`src/rtl/dmem_pkg.sv`:
```
// Shared types and helpers for the data-memory arbiter.
// Holds the arbiter FSM state encoding, the read-owner encoding, the
// request bundle both ports present to the arbiter, and a word-alignment
// helper for memory addresses.
package dmem_pkg;

  // Byte-address width of the data memory this slice is built for.
  localparam int unsigned DMEM_ADDR_W = 10;

  // Byte enables driven on every read.
  localparam logic [3:0] BE_ALL = 4'hF;

  typedef enum logic {
    ARB_IDLE   = 1'b0,
    ARB_LOCKED = 1'b1
  } arb_state_t;

  typedef enum logic {
    OWN_C = 1'b0,
    OWN_D = 1'b1
  } owner_t;

  // One access as seen by the memory: write flag, byte address, data, enables.
  typedef struct packed {
    logic                   we;
    logic [DMEM_ADDR_W-1:0] addr;
    logic [31:0]            wdata;
    logic [3:0]             be;
  } mem_req_t;

  // Clears the two byte-offset bits so the memory only ever sees word addresses.
  function automatic logic [DMEM_ADDR_W-1:0] word_align(input logic [DMEM_ADDR_W-1:0] addr);
    return addr & ~(DMEM_ADDR_W'(3));
  endfunction

endpackage

```
`src/rtl/dmem_arb_starve_ctr.sv`:
```
// Saturating wait counter for the DMA starvation guard.
// Ports:
//   clk, rst_n  clock and asynchronous active-low reset
//   inc         a contended DMA cycle was denied
//   clr         DMA was granted or stopped requesting (takes priority over inc)
//   at_max      counter has reached MAX_WAIT; DMA wins the next contended cycle
module dmem_arb_starve_ctr #(
  parameter int unsigned MAX_WAIT = 4
) (
  input  logic clk,
  input  logic rst_n,
  input  logic inc,
  input  logic clr,
  output logic at_max
);

  localparam int unsigned CW = $clog2(MAX_WAIT + 1);

  logic [CW-1:0] cnt;

  // Count denied cycles, hold at MAX_WAIT, clear on grant or request drop.
  always_ff @(posedge clk or negedge rst_n) begin
    if (!rst_n) begin
      cnt <= '0;
    end else if (clr) begin
      cnt <= '0;
    end else if (inc && (cnt != CW'(MAX_WAIT))) begin
      cnt <= cnt + CW'(1);
    end else begin
      cnt <= cnt;
    end
  end

  assign at_max = (cnt == CW'(MAX_WAIT));

endmodule

```
`src/rtl/dmem_arbiter.sv`:
```
// Arbiter sharing the single-port data memory between the pipeline MEM
// stage (port C) and the DMA/debug loader (port D). At most one access is
// issued per cycle; the grant is combinational so m_* carry the winner's
// fields in the same cycle. Read data returns one cycle later on the port
// that issued the read. DMA may lock the memory for multi-beat bursts.
//
// Ports:
//   c_*  MEM-stage request in, stall / load-return out
//   d_*  DMA request (with burst lock) in, grant / read-return out
//   m_*  data-memory interface (1-cycle synchronous read latency)
//
// Build option: define DMEM_ARB_STARVE_GUARD_EN to let DMA win a contended
// cycle after MAX_WAIT consecutive denied cycles. Without it, C has strict
// priority whenever the arbiter is not locked.
module dmem_arbiter
  import dmem_pkg::*;
#(
  parameter int unsigned ADDR_WIDTH = 10,
  parameter int unsigned MAX_WAIT   = 4
) (
  input  logic                  clk,
  input  logic                  rst_n,
  input  logic                  c_req_i,
  input  logic                  c_we_i,
  input  logic [ADDR_WIDTH-1:0] c_addr_i,
  input  logic [31:0]           c_wdata_i,
  input  logic [3:0]            c_be_i,
  output logic                  c_stall_o,
  output logic                  c_rvalid_o,
  output logic [31:0]           c_rdata_o,
  input  logic                  d_req_i,
  input  logic                  d_we_i,
  input  logic                  d_lock_i,
  input  logic [ADDR_WIDTH-1:0] d_addr_i,
  input  logic [31:0]           d_wdata_i,
  input  logic [3:0]            d_be_i,
  output logic                  d_gnt_o,
  output logic                  d_rvalid_o,
  output logic [31:0]           d_rdata_o,
  output logic                  m_re_o,
  output logic                  m_we_o,
  output logic [ADDR_WIDTH-1:0] m_addr_o,
  output logic [31:0]           m_wdata_o,
  output logic [3:0]            m_be_o,
  input  logic [31:0]           m_rdata_i
);

  // The request bundle is sized by the package; reject mismatched builds.
  if ((ADDR_WIDTH != DMEM_ADDR_W) || (MAX_WAIT == 32'd0)) begin : g_param_check
    $error("dmem_arbiter: ADDR_WIDTH must match DMEM_ADDR_W and MAX_WAIT must be nonzero");
  end

  arb_state_t  state, state_next;
  logic        c_gnt, d_gnt, force_d;
  mem_req_t    c_fields, d_fields, sel;
  logic        rd_pend;
  owner_t      rd_owner;
  logic [31:0] c_rdata_hold, d_rdata_hold;

  assign c_fields = '{we: c_we_i, addr: c_addr_i, wdata: c_wdata_i, be: c_be_i};
  assign d_fields = '{we: d_we_i, addr: d_addr_i, wdata: d_wdata_i, be: d_be_i};

`ifdef DMEM_ARB_STARVE_GUARD_EN
  logic starve_inc, starve_clr;

  // Only denials while unlocked count; a locked burst never denies a live D request.
  assign starve_inc = (state == ARB_IDLE) && d_req_i && !d_gnt;
  assign starve_clr = d_gnt || !d_req_i;

  dmem_arb_starve_ctr #(
    .MAX_WAIT (MAX_WAIT)
  ) u_starve_ctr (
    .clk    (clk),
    .rst_n  (rst_n),
    .inc    (starve_inc),
    .clr    (starve_clr),
    .at_max (force_d)
  );
`else
  assign force_d = 1'b0;
`endif

  // Grant decision and next FSM state.
  always_comb begin
    c_gnt      = 1'b0;
    d_gnt      = 1'b0;
    state_next = state;
    case (state)
      ARB_IDLE: begin
        if (c_req_i && !(d_req_i && force_d)) begin
          c_gnt = 1'b1;
        end else begin
          c_gnt = 1'b0;
        end
        d_gnt = d_req_i && !c_gnt;
        if (d_gnt && d_lock_i) begin
          state_next = ARB_LOCKED;
        end else begin
          state_next = ARB_IDLE;
        end
      end
      ARB_LOCKED: begin
        d_gnt = d_req_i;
        // A dropped request aborts the burst just like a final (unlocked) beat.
        if (!d_req_i || !d_lock_i) begin
          state_next = ARB_IDLE;
        end else begin
          state_next = ARB_LOCKED;
        end
      end
      default: begin
        state_next = ARB_IDLE;
      end
    endcase
  end

  // Memory-side mux: winner's fields, or all zeros when nothing is granted.
  always_comb begin
    sel    = '0;
    m_re_o = 1'b0;
    m_we_o = 1'b0;
    m_be_o = 4'h0;
    if (c_gnt) begin
      sel = c_fields;
    end else if (d_gnt) begin
      sel = d_fields;
    end else begin
      sel = '0;
    end
    m_we_o = (c_gnt || d_gnt) && sel.we;
    m_re_o = (c_gnt || d_gnt) && !sel.we;
    if (m_re_o) begin
      m_be_o = BE_ALL;
    end else begin
      m_be_o = sel.be;
    end
  end

  assign m_addr_o  = word_align(sel.addr);
  assign m_wdata_o = sel.wdata;
  assign c_stall_o = c_req_i && !c_gnt;
  assign d_gnt_o   = d_gnt;

  // FSM state, in-flight read tag and per-port held read data.
  always_ff @(posedge clk or negedge rst_n) begin
    if (!rst_n) begin
      state        <= ARB_IDLE;
      rd_pend      <= 1'b0;
      rd_owner     <= OWN_C;
      c_rdata_hold <= 32'h0;
      d_rdata_hold <= 32'h0;
    end else begin
      state   <= state_next;
      rd_pend <= m_re_o;
      if (d_gnt) begin
        rd_owner <= OWN_D;
      end else begin
        rd_owner <= OWN_C;
      end
      if (c_rvalid_o) begin
        c_rdata_hold <= m_rdata_i;
      end else begin
        c_rdata_hold <= c_rdata_hold;
      end
      if (d_rvalid_o) begin
        d_rdata_hold <= m_rdata_i;
      end else begin
        d_rdata_hold <= d_rdata_hold;
      end
    end
  end

  // The returning word passes straight through in its cycle; afterwards the hold register keeps it.
  assign c_rvalid_o = rd_pend && (rd_owner == OWN_C);
  assign d_rvalid_o = rd_pend && (rd_owner == OWN_D);
  assign c_rdata_o  = c_rvalid_o ? m_rdata_i : c_rdata_hold;
  assign d_rdata_o  = d_rvalid_o ? m_rdata_i : d_rdata_hold;

endmodule

```
`config.mk`:
```
export PLATFORM = asap7
export DESIGN_NAME = dmem_arbiter
export DESIGN_NICKNAME = d
export VERILOG_FILES = /design/src/rtl/dmem_pkg.sv /design/src/rtl/dmem_arb_starve_ctr.sv /design/src/rtl/dmem_arbiter.sv
export SDC_FILE = /design/constraint.sdc
export NUM_CORES = 1
export LEC_CHECK = 0
export BUFFER_PORTS_ARGS = -buffer_cell BUFx2_ASAP7_75t_R
export CAP_MARGIN = 20
export CORE_UTILIZATION = 45
export CORNER = BC
export DETAILED_ROUTE_END_ITERATION = 10
export PLACE_DENSITY_LB_ADDON = 0.3
export SKIP_LAST_GASP = 1
export SYNTH_ARGS = -nofsm -noshare
export SYNTH_HDL_FRONTEND = slang
export SYNTH_SLANG_ARGS = --single-unit
```
`constraint.sdc`:
```
# times in ps, capacitances in fF
create_clock -name clk -period 180 [get_ports clk]
set_input_delay 9 -clock clk [delete_from_list [all_inputs] [get_ports clk]]
set_output_delay 9 -clock clk [all_outputs]
set_load 5 [all_outputs]
```
==> report_table.html, run 1 <==
<table>
<tr><th>Metric</th><th>Value</th></tr>
<tr><th colspan="2">Pwr</th></tr>
<tr><td>Pwr Total</td><td>between 2 and 2.5 mW</td></tr>
<tr><td>Pwr/cell area</td><td>~26000 mW/mm^2</td></tr>
<tr><td>Max IR drop VDD</td><td>~13 mV</td></tr>
<tr><td>Reported leakage power</td><td>47.5 nW</td></tr>
<tr><th colspan="2">CTS</th></tr>
<tr><td>Later-pin clock latency in the skew report</td><td>between 40 and 50 ps</td></tr>
<tr><td>Clock-pin slew on the worst setup and hold paths</td><td>between 15 and 20 ps</td></tr>
<tr><td>H-tree level count</td><td>3</td></tr>
<tr><td>CTS root buffer</td><td>BUFx4_ASAP7_75t_R</td></tr>
<tr><td>Clock buffer count from CTS</td><td>9</td></tr>
<tr><td>CTS tree</td><td>done</td></tr>
<tr><td>Clock tree sinks</td><td>67</td></tr>
<tr><td>Max clock buf depth</td><td>2</td></tr>
<tr><th colspan="2">Route</th></tr>
<tr><td>Total Routed Length</td><td>about 1600 um</td></tr>
<tr><td>Number of remaining DRC errors</td><td>0</td></tr>
<tr><td>Routed WL per cell</td><td>1.96 um</td></tr>
<tr><td>Vias per cell</td><td>~6.4</td></tr>
<tr><td>Initial DRC count</td><td>90</td></tr>
<tr><td>DR vias</td><td>5319</td></tr>
<tr><td>DR pass1 iterations</td><td>4</td></tr>
<tr><td>Number of antenna-violating nets in the routed design</td><td>0</td></tr>
<tr><th colspan="2">Die</th></tr>
<tr><td>Cell row count</td><td>39</td></tr>
<tr><td>Top Ports</td><td>around 250</td></tr>
<tr><td>X dimension of the die</td><td>12.7 um</td></tr>
<tr><td>Die Span Y</td><td>12.7 um</td></tr>
<tr><td>Die Outline Area</td><td>between 150 and 200 sq um</td></tr>
<tr><td>Starting Density</td><td>46.1%</td></tr>
<tr><td>Area of the placeable core</td><td>roughly 110 sq um</td></tr>
<tr><th colspan="2">Place</th></tr>
<tr><td>Cell area after placement</td><td>~73 sq um</td></tr>
<tr><td>DP Wirelength</td><td>roughly 1200 um</td></tr>
<tr><td>Post-placement setup slack</td><td>around 18 ps</td></tr>
<tr><td>Port buffer count</td><td>240</td></tr>
<tr><td>Gpl congestion</td><td>between 0.5 and 0.6</td></tr>
<tr><th colspan="2">Critical path</th></tr>
<tr><td>Source of the worst register-to-register timing path</td><td>rd_pend</td></tr>
<tr><td>Critical path class</td><td>reg2out</td></tr>
<tr><td>Internal reg-to-reg setup slack</td><td>about 19 ps</td></tr>
<tr><td>CP endpoint kind</td><td>output pin</td></tr>
<tr><td>Worst Path Max Fanout</td><td>32</td></tr>
<tr><td>Reg-to-reg critical path endpoint</td><td>d_rdata_hold[3]</td></tr>
<tr><td>Critical path startpoint category</td><td>register</td></tr>
<tr><td>Endpoint required time on the critical path</td><td>around 170 ps</td></tr>
<tr><td>Worst endpoint data arrival time</td><td>between 150 and 200 ps</td></tr>
<tr><td>Depth of the worst register-to-register path</td><td>5</td></tr>
<tr><th colspan="2">Final layout</th></tr>
<tr><td>Fraction of final layout cells with drive strength greater than 1</td><td>roughly 58%</td></tr>
<tr><td>Antenna Cells</td><td>0</td></tr>
<tr><td>Synthesis-to-finish area growth</td><td>62.2%</td></tr>
<tr><td>Final design instance area without fill</td><td>around 84 sq um</td></tr>
<tr><td>Number of nets in the final layout</td><td>883</td></tr>
<tr><td>Post-layout util</td><td>about three quarters</td></tr>
<tr><td>Fill cells</td><td>between 500 and 600</td></tr>
<tr><th colspan="2">Logic synthesis</th></tr>
<tr><td>Synthesized flop and latch total</td><td>67</td></tr>
<tr><td>Number of instances in the synthesized netlist</td><td>370</td></tr>
<tr><td>Count of warnings emitted by yosys</td><td>1</td></tr>
<tr><td>Most numerous cell in the Yosys netlist</td><td>OA21x2_ASAP7_75t_R</td></tr>
<tr><td>Average footprint of a synthesized cell</td><td>between 0.1 and 0.15 sq um</td></tr>
<tr><td>Main area contributors after synthesis</td><td>DFFASRHQNx1_ASAP7_75t_R (49%), OA21x2_ASAP7_75t_R (14%), AND3x1_ASAP7_75t_R (7.3%), AO21x1_ASAP7_75t_R (7.1%), OR3x1_ASAP7_75t_R (6.1%)</td></tr>
<tr><td>Post-synth design cell area</td><td>just over 50 sq um</td></tr>
<tr><td>Synth top area share</td><td>49.2%</td></tr>
<tr><td>Count of different cell masters after synthesis</td><td>17</td></tr>
<tr><td>Sequential element share of the synthesized area</td><td>around half</td></tr>
<tr><td>Top_reg_cell synth</td><td>DFFASRHQNx1_ASAP7_75t_R</td></tr>
<tr><td>Share of flip-flops with an asynchronous set or reset after synthesis</td><td>between 90% and 100%</td></tr>
<tr><td>Top cell type by total area after synthesis</td><td>DFFASRHQNx1_ASAP7_75t_R</td></tr>
<tr><td>Top cells by count, synth</td><td>OA21x2_ASAP7_75t_R (72), DFFASRHQNx1_ASAP7_75t_R (67), AND3x1_ASAP7_75t_R (43)</td></tr>
<tr><th colspan="2">Timing</th></tr>
<tr><td>Slack of the critical path</td><td>-23.9 ps</td></tr>
<tr><td>Max Fclk</td><td>4900 MHz</td></tr>
<tr><td>Rel. slew slack</td><td>between 50% and 60%</td></tr>
<tr><td>Clock period minus final worst setup slack</td><td>approximately 200 ps</td></tr>
<tr><td>Slew Limit Fails</td><td>0</td></tr>
<tr><td>Final Hold Viols</td><td>1</td></tr>
<tr><td>Tcrit/Tclk final</td><td>113%</td></tr>
<tr><td>Final number of setup-violating endpoints</td><td>112</td></tr>
<tr><td>Min Hold Slack</td><td>-2.47 ps</td></tr>
<tr><td>Setup repair after global routing missed its margin</td><td>true</td></tr>
<tr><td>Worst clock skew</td><td>roughly 1.9 ps</td></tr>
<tr><td>Transition time at the pin with the least slew margin</td><td>~140 ps</td></tr>
<tr><th colspan="2">Status</th></tr>
<tr><td>Run status</td><td>complete, but fails checks</td></tr>
<tr><td>Violations in the final reports</td><td>negative hold slack, negative setup slack</td></tr>
<tr><th colspan="2">Global route</th></tr>
<tr><td>Combined global-route utilization of all metal layers</td><td>a little under an eighth</td></tr>
<tr><td>Pin count of the biggest net entering global routing</td><td>49</td></tr>
<tr><td>Global-route wire length before repair</td><td>between 2000 and 2500 um</td></tr>
<tr><td>Via count of the first global-routing pass</td><td>5078</td></tr>
<tr><td>Global-route congestion overflow total</td><td>0</td></tr>
<tr><th colspan="2">Hold path</th></tr>
<tr><td>Class of the tightest hold or removal check</td><td>in2async</td></tr>
<tr><th colspan="2">Job</th></tr>
<tr><td>Maxcap violations</td><td>0</td></tr>
</table>
[how the worst max path moves through the flow]
stage | from | endpoint | slack, ps
after floorplan | state | rd_pend | 19
after global routing | rd_pend | d_rdata_o[3] | -30
final | rd_pend | c_rdata_o[7] | -24
after global placement | rd_pend | d_rdata_o[4] | 20
after CTS | rd_pend | d_rdata_o[0] | -24
after detailed placement | rd_pend | d_rdata_o[0] | 18
[logic make-up after synthesis]
family,count (synthesis),share of synthesized area [%]
AO/OA/AOI/OAI,114,21.3
buffers and inverters,70,9.26
flip-flops,67,49.2
other,2,0.169
AND/OR/NAND/NOR,117,20.1
[flip-flops by register name (all words and copies together), names as in the netlist]
signal,count
rd_pend,1
c_rdata_hold,32
state,1
rd_owner,1
d_rdata_hold,32
[where the power goes]
group	leakage [nW]	total [mW]	internal (mW)	switching, mW
Sequential	8.18	0.733	0.678	0.0552
Clock	1.39	0.416	0.228	0.188
Combinational	38.0	1.07	0.501	0.568
[worst max-delay path, stage by stage, from the launching register on]
cell	delay [ps]
DFFASRHQNx1_ASAP7_75t_R	51
BUFx5_ASAP7_75t_R	35
OR3x1_ASAP7_75t_R	25
OA21x2_ASAP7_75t_R	14
BUFx2_ASAP7_75t_R	19
[routing by layer]
metal / up-vias / GRT usage (%) / wire length (um)
M5: 0 / 5.57 / 148
M1: 1928 / - / -
M6: 0 / 0 / 0
M7: - / 0 / 0
M4: 168 / 6.35 / 262
M3: 567 / 22.7 / 735
M2: 2656 / 24.3 / 487
[cell type report]
class                   instances  area, sq um  area share, %
multi-input cells             232         22.0           26.3
well taps                      78         2.27           2.71
repair buffers                336         27.8           33.1
clock buffers                  13         1.63           1.95
inverters                      37         1.63           1.95
flip-flops and latches         67         25.4           30.3
clock inverters                 1       0.0729         0.0870
tie cells                      69         3.02           3.60
[layout by cell type (no fill, tap or decap)]
cell type	Yosys	routed
AND2x2_ASAP7_75t_R	3	3
BUFx2_ASAP7_75t_R	21	259
BUFx3_ASAP7_75t_R	8	50
BUFx12f_ASAP7_75t_R	3	6
NAND2x1_ASAP7_75t_R	32	24
BUFx8_ASAP7_75t_R	0	1
AND3x1_ASAP7_75t_R	43	43
BUFx12_ASAP7_75t_R	0	2
TIELOx1_ASAP7_75t_R	1	2
OR2x2_ASAP7_75t_R	0	1
INVx1_ASAP7_75t_R	37	36
OR2x6_ASAP7_75t_R	1	1
DFFASRHQNx1_ASAP7_75t_R	67	67
TIEHIx1_ASAP7_75t_R	1	67
BUFx4f_ASAP7_75t_R	0	5
BUFx5_ASAP7_75t_R	0	1
INVx2_ASAP7_75t_R	0	1
NOR2x2_ASAP7_75t_R	0	1
OA21x2_ASAP7_75t_R	72	72
BUFx6f_ASAP7_75t_R	1	16
BUFx4_ASAP7_75t_R	0	9
AO21x1_ASAP7_75t_R	42	42
NAND2x2_ASAP7_75t_R	1	9
OR3x1_ASAP7_75t_R	36	36
INVx3_ASAP7_75t_R	0	1
[what timing repair did]
item / in CTS / in global routing
hold buffers: 71 / 0
pin swaps: 2 / 5
setup endpoints to repair: 113 / 113
setup buffers: 6 / 2
hold endpoints to repair: 81 / 0
resized for setup: 73 / 35
gates cloned: 2 / 2
[per-stage QoR]
stage          setup TNS, ps  instances
2_1_floorplan              0        437
3_3_place_gp               0        736
3_5_place_dp               0        736
4_1_cts                -2169        829
5_1_grt                -2942        833
6_report               -2282        833
(Power assumes the default switching activity.)
==> run 2: changes to the inputs <==
- CORE_UTILIZATION: 45 -> 40
==> run 2 against run 1 <==
Against the previous run:
- the run ends with negative setup slack unresolved
- largest cell class unchanged
- combinational power up 5%
- first-iteration DRC count down 10%
- sequential cell count unchanged
- critical path type unchanged
- worst setup slack worse by 2.5 ps
- sequential power down 1%
- core utilization down 6.0 points
- routed wire length up 5.1%
- register-to-register slack better by 3 ps
- cell count up 2.4%
- sequential share of layout area down 0.77 points
==> report_table.html, run 2 (synthesized netlist as in run 1, its figures left out) <==
<table>
<tr><th>Metric</th><th>Value</th></tr>
<tr><th colspan="2">Timing</th></tr>
<tr><td>Tcrit/Tclk final</td><td>115% (+1.4 points)</td></tr>
<tr><td>Max Fclk</td><td>4850 MHz (-1.2%)</td></tr>
<tr><td>Slack of the critical path</td><td>-26.4 ps (-2.46 ps)</td></tr>
<tr><td>Final Hold Viols</td><td>0 (-1)</td></tr>
<tr><td>Final number of setup-violating endpoints</td><td>112 (unchanged)</td></tr>
<tr><td>Post-Route Setup TNS</td><td>-2470 ps (-189 ps)</td></tr>
<tr><td>Rel. slew slack</td><td>69.6% (+12 points)</td></tr>
<tr><td>Transition time at the pin with the least slew margin</td><td>97.2 ps (-37.9 ps)</td></tr>
<tr><td>Worst clock skew</td><td>2.35 ps (+0.468 ps)</td></tr>
<tr><td>Slew Limit Fails</td><td>0 (unchanged)</td></tr>
<tr><td>Clock period minus final worst setup slack</td><td>206 ps (+2.46 ps)</td></tr>
<tr><td>Setup repair after global routing missed its margin</td><td>true</td></tr>
<tr><th colspan="2">Final layout</th></tr>
<tr><td>Fill cells</td><td>605 (+13%)</td></tr>
<tr><td>Final non-filler cell total</td><td>853 (+2.4%)</td></tr>
<tr><td>Most frequent cells in the layout</td><td>BUFx2_ASAP7_75t_R (259), OA21x2_ASAP7_75t_R (72), DFFASRHQNx1_ASAP7_75t_R (67), TIEHIx1_ASAP7_75t_R (67), BUFx3_ASAP7_75t_R (44)</td></tr>
<tr><td>Leading registers by flop count</td><td>c_rdata_hold: 32 flops, d_rdata_hold: 32 flops</td></tr>
<tr><td>Footprint of the flip-flops and latches</td><td>25.4 sq um (unchanged)</td></tr>
<tr><td>Fraction of final layout cells with drive strength greater than 1</td><td>57.8% (-0.17 points)</td></tr>
<tr><td>Post-layout util</td><td>68.9% (-6.0 points)</td></tr>
<tr><td>Footprint of the multi-input gates</td><td>21.7 sq um (-1.5%)</td></tr>
<tr><td>Number of nets in the final layout</td><td>897 (+1.6%)</td></tr>
<tr><td>Synthesis-to-finish area growth</td><td>66.5%</td></tr>
<tr><td>Antenna Cells</td><td>0 (unchanged)</td></tr>
<tr><td>Final design instance area without fill</td><td>86.0 sq um (+2.6%)</td></tr>
<tr><td>Leading cell type in the layout, fill and taps excluded</td><td>BUFx2_ASAP7_75t_R</td></tr>
<tr><th colspan="2">Hold path</th></tr>
<tr><td>Class of the tightest hold or removal check</td><td>in2async</td></tr>
<tr><th colspan="2">Pwr</th></tr>
<tr><td>Switching portion of total power</td><td>36.9% (+0.36 points)</td></tr>
<tr><td>Max IR drop VDD</td><td>16.1 mV (+28%)</td></tr>
<tr><td>Clock network fraction of design power</td><td>18.9% (about the same)</td></tr>
<tr><td>Pwr/cell area</td><td>26400 mW/mm^2 (-0.13%)</td></tr>
<tr><td>Switching power summed over all nets</td><td>0.840 mW (+3.5%)</td></tr>
<tr><td>Logic gate share of total power</td><td>49.2% (+1.0 points)</td></tr>
<tr><td>Reported leakage power</td><td>49.2 nW (+3.6%)</td></tr>
<tr><td>Int Pwr</td><td>1.43 mW (+1.9%)</td></tr>
<tr><td>Sequential group share of total power</td><td>31.9% (-1.1 points)</td></tr>
<tr><td>Pwr Total</td><td>2.27 mW (+2.5%)</td></tr>
<tr><th colspan="2">Route</th></tr>
<tr><td>Number of antenna-violating nets in the routed design</td><td>0 (unchanged)</td></tr>
<tr><td>DR vias</td><td>5321 (+0.038%)</td></tr>
<tr><td>Routed WL per cell</td><td>2.01 um (+2.6%)</td></tr>
<tr><td>Total Routed Length</td><td>1720 um (+5.1%)</td></tr>
<tr><td>Initial DRC count</td><td>81 (-10%)</td></tr>
<tr><td>Vias per cell</td><td>6.24 (-2.3%)</td></tr>
<tr><td>DR pass1 iterations</td><td>5 (+1)</td></tr>
<tr><td>Number of remaining DRC errors</td><td>0 (unchanged)</td></tr>
<tr><th colspan="2">CTS</th></tr>
<tr><td>Clock-pin slew on the worst setup and hold paths</td><td>17 ps (about the same)</td></tr>
<tr><td>H-tree level count</td><td>3 (unchanged)</td></tr>
<tr><td>Clock tree sinks</td><td>67 (unchanged)</td></tr>
<tr><td>Max clock buf depth</td><td>2 (unchanged)</td></tr>
<tr><td>CTS tree</td><td>done</td></tr>
<tr><td>Clock buffer count from CTS</td><td>9 (unchanged)</td></tr>
<tr><td>CTS root buffer</td><td>BUFx4_ASAP7_75t_R</td></tr>
<tr><td>Later-pin clock latency in the skew report</td><td>46 ps (about the same)</td></tr>
<tr><th colspan="2">Place</th></tr>
<tr><td>Post-placement cell count</td><td>743 (+0.95%)</td></tr>
<tr><td>Gpl congestion</td><td>0.590 (-0.62%)</td></tr>
<tr><td>DP Wirelength</td><td>1220 um (+2.3%)</td></tr>
<tr><td>Cell area after placement</td><td>73.4 sq um (+0.76%)</td></tr>
<tr><td>Port buffer count</td><td>240 (unchanged)</td></tr>
<tr><th colspan="2">Die</th></tr>
<tr><td>X dimension of the die</td><td>13.4 um (+5.1%)</td></tr>
<tr><td>Area of the placeable core</td><td>125 sq um (+12%)</td></tr>
<tr><td>Top Ports</td><td>247 (unchanged)</td></tr>
<tr><td>Cell row count</td><td>41 (+5.1%)</td></tr>
<tr><td>Die Outline Area</td><td>179 sq um (+10%)</td></tr>
<tr><td>Die Span Y</td><td>13.4 um (+5.1%)</td></tr>
<tr><td>Starting Density</td><td>41.4% (-4.8 points)</td></tr>
<tr><th colspan="2">Global route</th></tr>
<tr><td>Combined global-route utilization of all metal layers</td><td>11.4% (-0.51 points)</td></tr>
<tr><td>Via count of the first global-routing pass</td><td>5147 (+1.4%)</td></tr>
<tr><td>Pin count of the biggest net entering global routing</td><td>49 (unchanged)</td></tr>
<tr><td>Global-route congestion overflow total</td><td>0 (unchanged)</td></tr>
<tr><td>Global-route wire length before repair</td><td>2590 um (+4.2%)</td></tr>
<tr><th colspan="2">Job</th></tr>
<tr><td>Maxcap violations</td><td>0 (unchanged)</td></tr>
<tr><th colspan="2">Critical path</th></tr>
<tr><td>Worst Path Max Fanout</td><td>17 (-47%)</td></tr>
<tr><td>CP endpoint kind</td><td>output pin</td></tr>
<tr><td>Endpoint required time on the critical path</td><td>171 ps (about the same)</td></tr>
<tr><td>Critical path startpoint category</td><td>register</td></tr>
<tr><td>Critical path class</td><td>reg2out</td></tr>
<tr><td>Worst endpoint data arrival time</td><td>197 ps (+2 ps)</td></tr>
<tr><th colspan="2">Status</th></tr>
<tr><td>Violations in the final reports</td><td>negative setup slack</td></tr>
<tr><td>Run status</td><td>complete, but fails checks</td></tr>
</table>
[run 2: routing by layer]
| layer | vias up | track usage (%) | wire, um |
|---|---|---|---|
| M7 | - | 0 | 0 |
| M6 | 0 | 0 | 0 |
| M5 | 0 | 5.59 | 127 |
| M4 | 141 | 6.67 | 286 |
| M3 | 520 | 20.8 | 767 |
| M2 | 2701 | 23.5 | 535 |
| M1 | 1959 | - | - |
[run 2: cell type report]
class	count	share of cell area (%)
multi-input cells	233	25.2
repair buffers	349	34.9
clock inverters	4	0.424
inverters	37	1.90
tie cells	69	3.51
clock buffers	12	1.69
well taps	82	2.78
flip-flops and latches	67	29.5
[run 2: worst max-delay path, stage by stage, from the launching register on]
cell and delay (ps):
DFFASRHQNx1_ASAP7_75t_R 52, OR2x6_ASAP7_75t_R 31, BUFx12f_ASAP7_75t_R 19, NAND2x1_ASAP7_75t_R 9, OA21x2_ASAP7_75t_R 18, BUFx3_ASAP7_75t_R 17
[run 2: stage by stage]
stage	setup slack (ps)	hold WS (ps)
final	-26.4	1.12
after global routing	-33.0	-0.0213
after CTS	-26.1	0.167
after detailed placement	13.0	21.3
after global placement	15.0	20.9
after floorplan	18.9	-7.90
[run 2: power by group through the flow]
stage	sequential, mW	clock [mW]	combinational [mW]
final	0.726	0.429	1.12
after global routing	0.731	0.451	1.15
after detailed placement	0.739	0	0.940
after global placement	0.738	0	0.936
after CTS	0.726	0.434	1.07
after floorplan	0.734	0	0.652
[run 2: final timing paths]
path	startpoint	to	slack [ps]	cells after the start
worst max-delay path	rd_owner	d_rdata_o[12]	-26	5
worst min-delay path	rst_n	c_rdata_hold[20]	1	4
worst max register to register	rd_owner	d_rdata_hold[31]	22	5
worst min register to register	d_rdata_hold[20]	d_rdata_hold[20]	46	2
max in group asynchronous	rst_n	d_rdata_hold[28]	140	4
min in group clk	m_rdata_i[2]	d_rdata_hold[2]	2	4
[run 2: what timing repair did]
item | CTS | global route
cloned | 8 | 2
endpoints found under the setup margin | 112 | 112
endpoints found under the hold margin | 92 | 1
hold buffers | 74 | 1
resized for setup | 98 | 42
pin swaps | 8 | 3
setup buffers | 6 | 3
==> run 3: changes to the inputs <==
- REMOVE_ABC_BUFFERS: not set -> 1
- TNS_END_PERCENT: not set -> 5
- clock period: 180 -> 230 ps (I/O delays scaled with it)
==> run 3 against run 2 <==
Against the previous run:
- the run still ends with negative setup slack unresolved
- via count down 4.9%
- critical path depth down 1
- die area unchanged
- critical path type unchanged
- critical endpoint is now d_rdata_o[31]
==> report_table.html, run 3 (synthesized netlist as in run 1, its figures left out) <==
<table>
<tr><th>Metric</th><th>Value</th></tr>
<tr><th colspan="2">Status</th></tr>
<tr><td>Run status</td><td>complete, but fails checks</td></tr>
<tr><td>Violations in the final reports</td><td>negative setup slack</td></tr>
<tr><th colspan="2">Critical path</th></tr>
<tr><td>Crit path max-delay cell type</td><td>OR2x2_ASAP7_75t_R</td></tr>
<tr><td>Endpoint required time on the critical path</td><td>219 ps (+47 ps)</td></tr>
<tr><td>Combined buffer and inverter count along the critical path</td><td>1 (-1)</td></tr>
<tr><td>Kind of cell adding the most delay to the critical path</td><td>simple AND/OR/NAND/NOR gates</td></tr>
<tr><td>Critical path class</td><td>reg2out</td></tr>
<tr><td>Critical path's largest stage delay</td><td>57 ps (+5 ps)</td></tr>
<tr><td>Chain of cells forming the critical path</td><td>OR2x2, NAND2x1, OA21x2, BUFx2</td></tr>
<tr><td>Critical path startpoint category</td><td>register</td></tr>
<tr><td>Worst endpoint data arrival time</td><td>228 ps (+31 ps)</td></tr>
<tr><td>Worst Path Max Fanout</td><td>32 (+15)</td></tr>
<tr><td>CP endpoint kind</td><td>output pin</td></tr>
<tr><th colspan="2">Timing</th></tr>
<tr><td>Clock period minus final worst setup slack</td><td>~240 ps</td></tr>
<tr><td>Worst clock skew</td><td>2.37 ps (+0.0141 ps)</td></tr>
<tr><td>Slack of the critical path</td><td>-9.92 ps (+16.4 ps)</td></tr>
<tr><td>Max Fclk</td><td>4170 MHz</td></tr>
<tr><td>Rel. slew slack</td><td>58.2% (-11 points)</td></tr>
<tr><td>Setup repair after global routing missed its margin</td><td>true</td></tr>
<tr><td>Tcrit/Tclk final</td><td>104%</td></tr>
<tr><td>Final Hold Viols</td><td>0 (unchanged)</td></tr>
<tr><td>Transition time at the pin with the least slew margin</td><td>134 ps (+36.7 ps)</td></tr>
<tr><td>Final number of setup-violating endpoints</td><td>14 (-88%)</td></tr>
<tr><td>Slew Limit Fails</td><td>0 (unchanged)</td></tr>
<tr><th colspan="2">Hold path</th></tr>
<tr><td>Class of the tightest hold or removal check</td><td>in2reg</td></tr>
<tr><th colspan="2">Final layout</th></tr>
<tr><td>Number of nets in the final layout</td><td>869 (-3.1%)</td></tr>
<tr><td>Most frequent cells in the layout</td><td>BUFx2_ASAP7_75t_R (315), OA21x2_ASAP7_75t_R (72), DFFASRHQNx1_ASAP7_75t_R (67), TIEHIx1_ASAP7_75t_R (67), AND3x1_ASAP7_75t_R (43)</td></tr>
<tr><td>Leading cell type in the layout, fill and taps excluded</td><td>BUFx2_ASAP7_75t_R</td></tr>
<tr><td>Fraction of final layout cells with drive strength greater than 1</td><td>55.9% (-1.9 points)</td></tr>
<tr><td>Leading registers by flop count</td><td>c_rdata_hold: 32 flops, d_rdata_hold: 32 flops</td></tr>
<tr><td>Synthesis-to-finish area growth</td><td>53.6%</td></tr>
<tr><td>Antenna Cells</td><td>0 (unchanged)</td></tr>
<tr><td>Post-layout util</td><td>63.5% (-5.3 points)</td></tr>
<tr><td>Fill cells</td><td>623 (+3.0%)</td></tr>
<tr><th colspan="2">Global route</th></tr>
<tr><td>Combined global-route utilization of all metal layers</td><td>10.4% (-0.97 points)</td></tr>
<tr><td>Via count of the first global-routing pass</td><td>5004 (-2.8%)</td></tr>
<tr><td>Pin count of the biggest net entering global routing</td><td>66 (+35%)</td></tr>
<tr><td>Global-route congestion overflow total</td><td>0 (unchanged)</td></tr>
<tr><td>Global-route wire length before repair</td><td>2400 um (-7.4%)</td></tr>
<tr><th colspan="2">Die</th></tr>
<tr><td>Die Outline Area</td><td>179 sq um (unchanged)</td></tr>
<tr><td>Die Span Y</td><td>13.4 um (unchanged)</td></tr>
<tr><td>Area of the placeable core</td><td>125 sq um (unchanged)</td></tr>
<tr><td>Starting Density</td><td>41.4% (unchanged)</td></tr>
<tr><td>Top Ports</td><td>247 (unchanged)</td></tr>
<tr><td>Cell row count</td><td>41 (unchanged)</td></tr>
<tr><td>X dimension of the die</td><td>13.4 um (unchanged)</td></tr>
<tr><th colspan="2">CTS</th></tr>
<tr><td>H-tree level count</td><td>3 (unchanged)</td></tr>
<tr><td>CTS tree</td><td>done</td></tr>
<tr><td>Later-pin clock latency in the skew report</td><td>45 ps (about the same)</td></tr>
<tr><td>CTS root buffer</td><td>BUFx4_ASAP7_75t_R</td></tr>
<tr><td>Post-CTS resize count</td><td>0 (-100%)</td></tr>
<tr><td>Number of post-CTS setup repair buffers</td><td>0 (-6)</td></tr>
<tr><td>Clock tree sinks</td><td>67 (unchanged)</td></tr>
<tr><td>Max clock buf depth</td><td>2 (unchanged)</td></tr>
<tr><td>Clock-pin slew on the worst setup and hold paths</td><td>16 ps (about the same)</td></tr>
<tr><td>Clock buffer count from CTS</td><td>9 (unchanged)</td></tr>
<tr><th colspan="2">Route</th></tr>
<tr><td>Number of antenna-violating nets in the routed design</td><td>0 (unchanged)</td></tr>
<tr><td>DR pass1 iterations</td><td>3 (-2)</td></tr>
<tr><td>Initial DRC count</td><td>67 (-17%)</td></tr>
<tr><td>DR vias</td><td>5059 (-4.9%)</td></tr>
<tr><td>Total Routed Length</td><td>1550 um (-9.8%)</td></tr>
<tr><td>Number of remaining DRC errors</td><td>0 (unchanged)</td></tr>
<tr><td>Routed WL per cell</td><td>1.88 um (-6.6%)</td></tr>
<tr><td>Vias per cell</td><td>6.14 (-1.6%)</td></tr>
<tr><th colspan="2">Job</th></tr>
<tr><td>Maxcap violations</td><td>0 (unchanged)</td></tr>
<tr><th colspan="2">Pwr</th></tr>
<tr><td>Pwr Total</td><td>1.64 mW (-28%)</td></tr>
<tr><td>Max IR drop VDD</td><td>13.1 mV (-19%)</td></tr>
<tr><td>Pwr/cell area</td><td>20700 mW/mm^2 (-22%)</td></tr>
<tr><td>Reported leakage power</td><td>40.7 nW (-17%)</td></tr>
<tr><th colspan="2">Place</th></tr>
<tr><td>Port buffer count</td><td>240 (unchanged)</td></tr>
<tr><td>Gpl congestion</td><td>0.587 (-0.44%)</td></tr>
<tr><td>DP Wirelength</td><td>1150 um (-5.7%)</td></tr>
<tr><td>Post-placement setup slack</td><td>54.6 ps (+41.6 ps)</td></tr>
</table>
## run 3: changes by cell type in the layout (fill, tap and decap cells not counted), sizes merged
cell / previous run / this run
INV: 41 / 38
BUF: 361 / 336
AND2: 4 / 3
## run 3: per-layer routing
metal  wire (um)  track usage (%)
M2           480             20.0
M3           705             19.9
M4           289             8.30
M5            74             3.39
M6             0                0
M7             0                0
## run 3: worst paths after layout
check	start	to	slack (ps)	cells after the start
worst max register to register	rd_pend	d_rdata_hold[1]	55	3
worst min-delay path	m_rdata_i[23]	d_rdata_hold[23]	4	4
worst min register to register	d_rdata_hold[11]	d_rdata_hold[11]	46	2
worst max-delay path	rd_pend	d_rdata_o[31]	-10	4
min in group asynchronous	rst_n	d_rdata_hold[8]	14	5
max in group asynchronous	rst_n	d_rdata_hold[26]	176	5
## run 3: power by group
| part | switching, mW | internal (mW) |
|---|---|---|
| combinational | 0.426 | 0.328 |
| clock | 0.145 | 0.174 |
| sequential | 0.0381 | 0.531 |
| total | 0.610 | 1.03 |
## run 3: through the flow
step / cells / instance area, sq um / TNS, ps / hold WS [ps]
after global routing: 824 / 79.4 / -365 / 2.41
after detailed placement: 735 / 72.2 / 0 / 24.2
after floorplan: 404 / 51.4 / -2179 / -5.40
after global placement: 735 / 72.2 / 0 / 23.3
after CTS: 823 / 79.3 / 0 / 3.04
final: 824 / 79.4 / -85.2 / 4.35
## run 3: what timing repair did
action / in CTS / in global routing
hold buffers: 73 / 0
hold endpoints to repair: 97 / 0
endpoints found under the setup margin: 0 / 27
## run 3: worst register-to-register path: stages, from the launching register on
cell and delay (ps):
DFFASRHQNx1_ASAP7_75t_R 57, OR2x2_ASAP7_75t_R 58, NAND2x1_ASAP7_75t_R 28, OA21x2_ASAP7_75t_R 19
## run 3: final cells by class
type / instances / area (sq um) / area share, %
Clock buffer: 14 / 1.65 / 2.08
Clock inverter: 1 / 0.0729 / 0.0919
Inverter: 37 / 1.62 / 2.04
Multi-Input combinational cell: 232 / 21.5 / 27.1
Sequential cell: 67 / 25.4 / 32.0
Tap cell: 82 / 2.39 / 3.01
Tie cell: 69 / 3.02 / 3.80
Timing Repair Buffer: 322 / 23.7 / 29.9
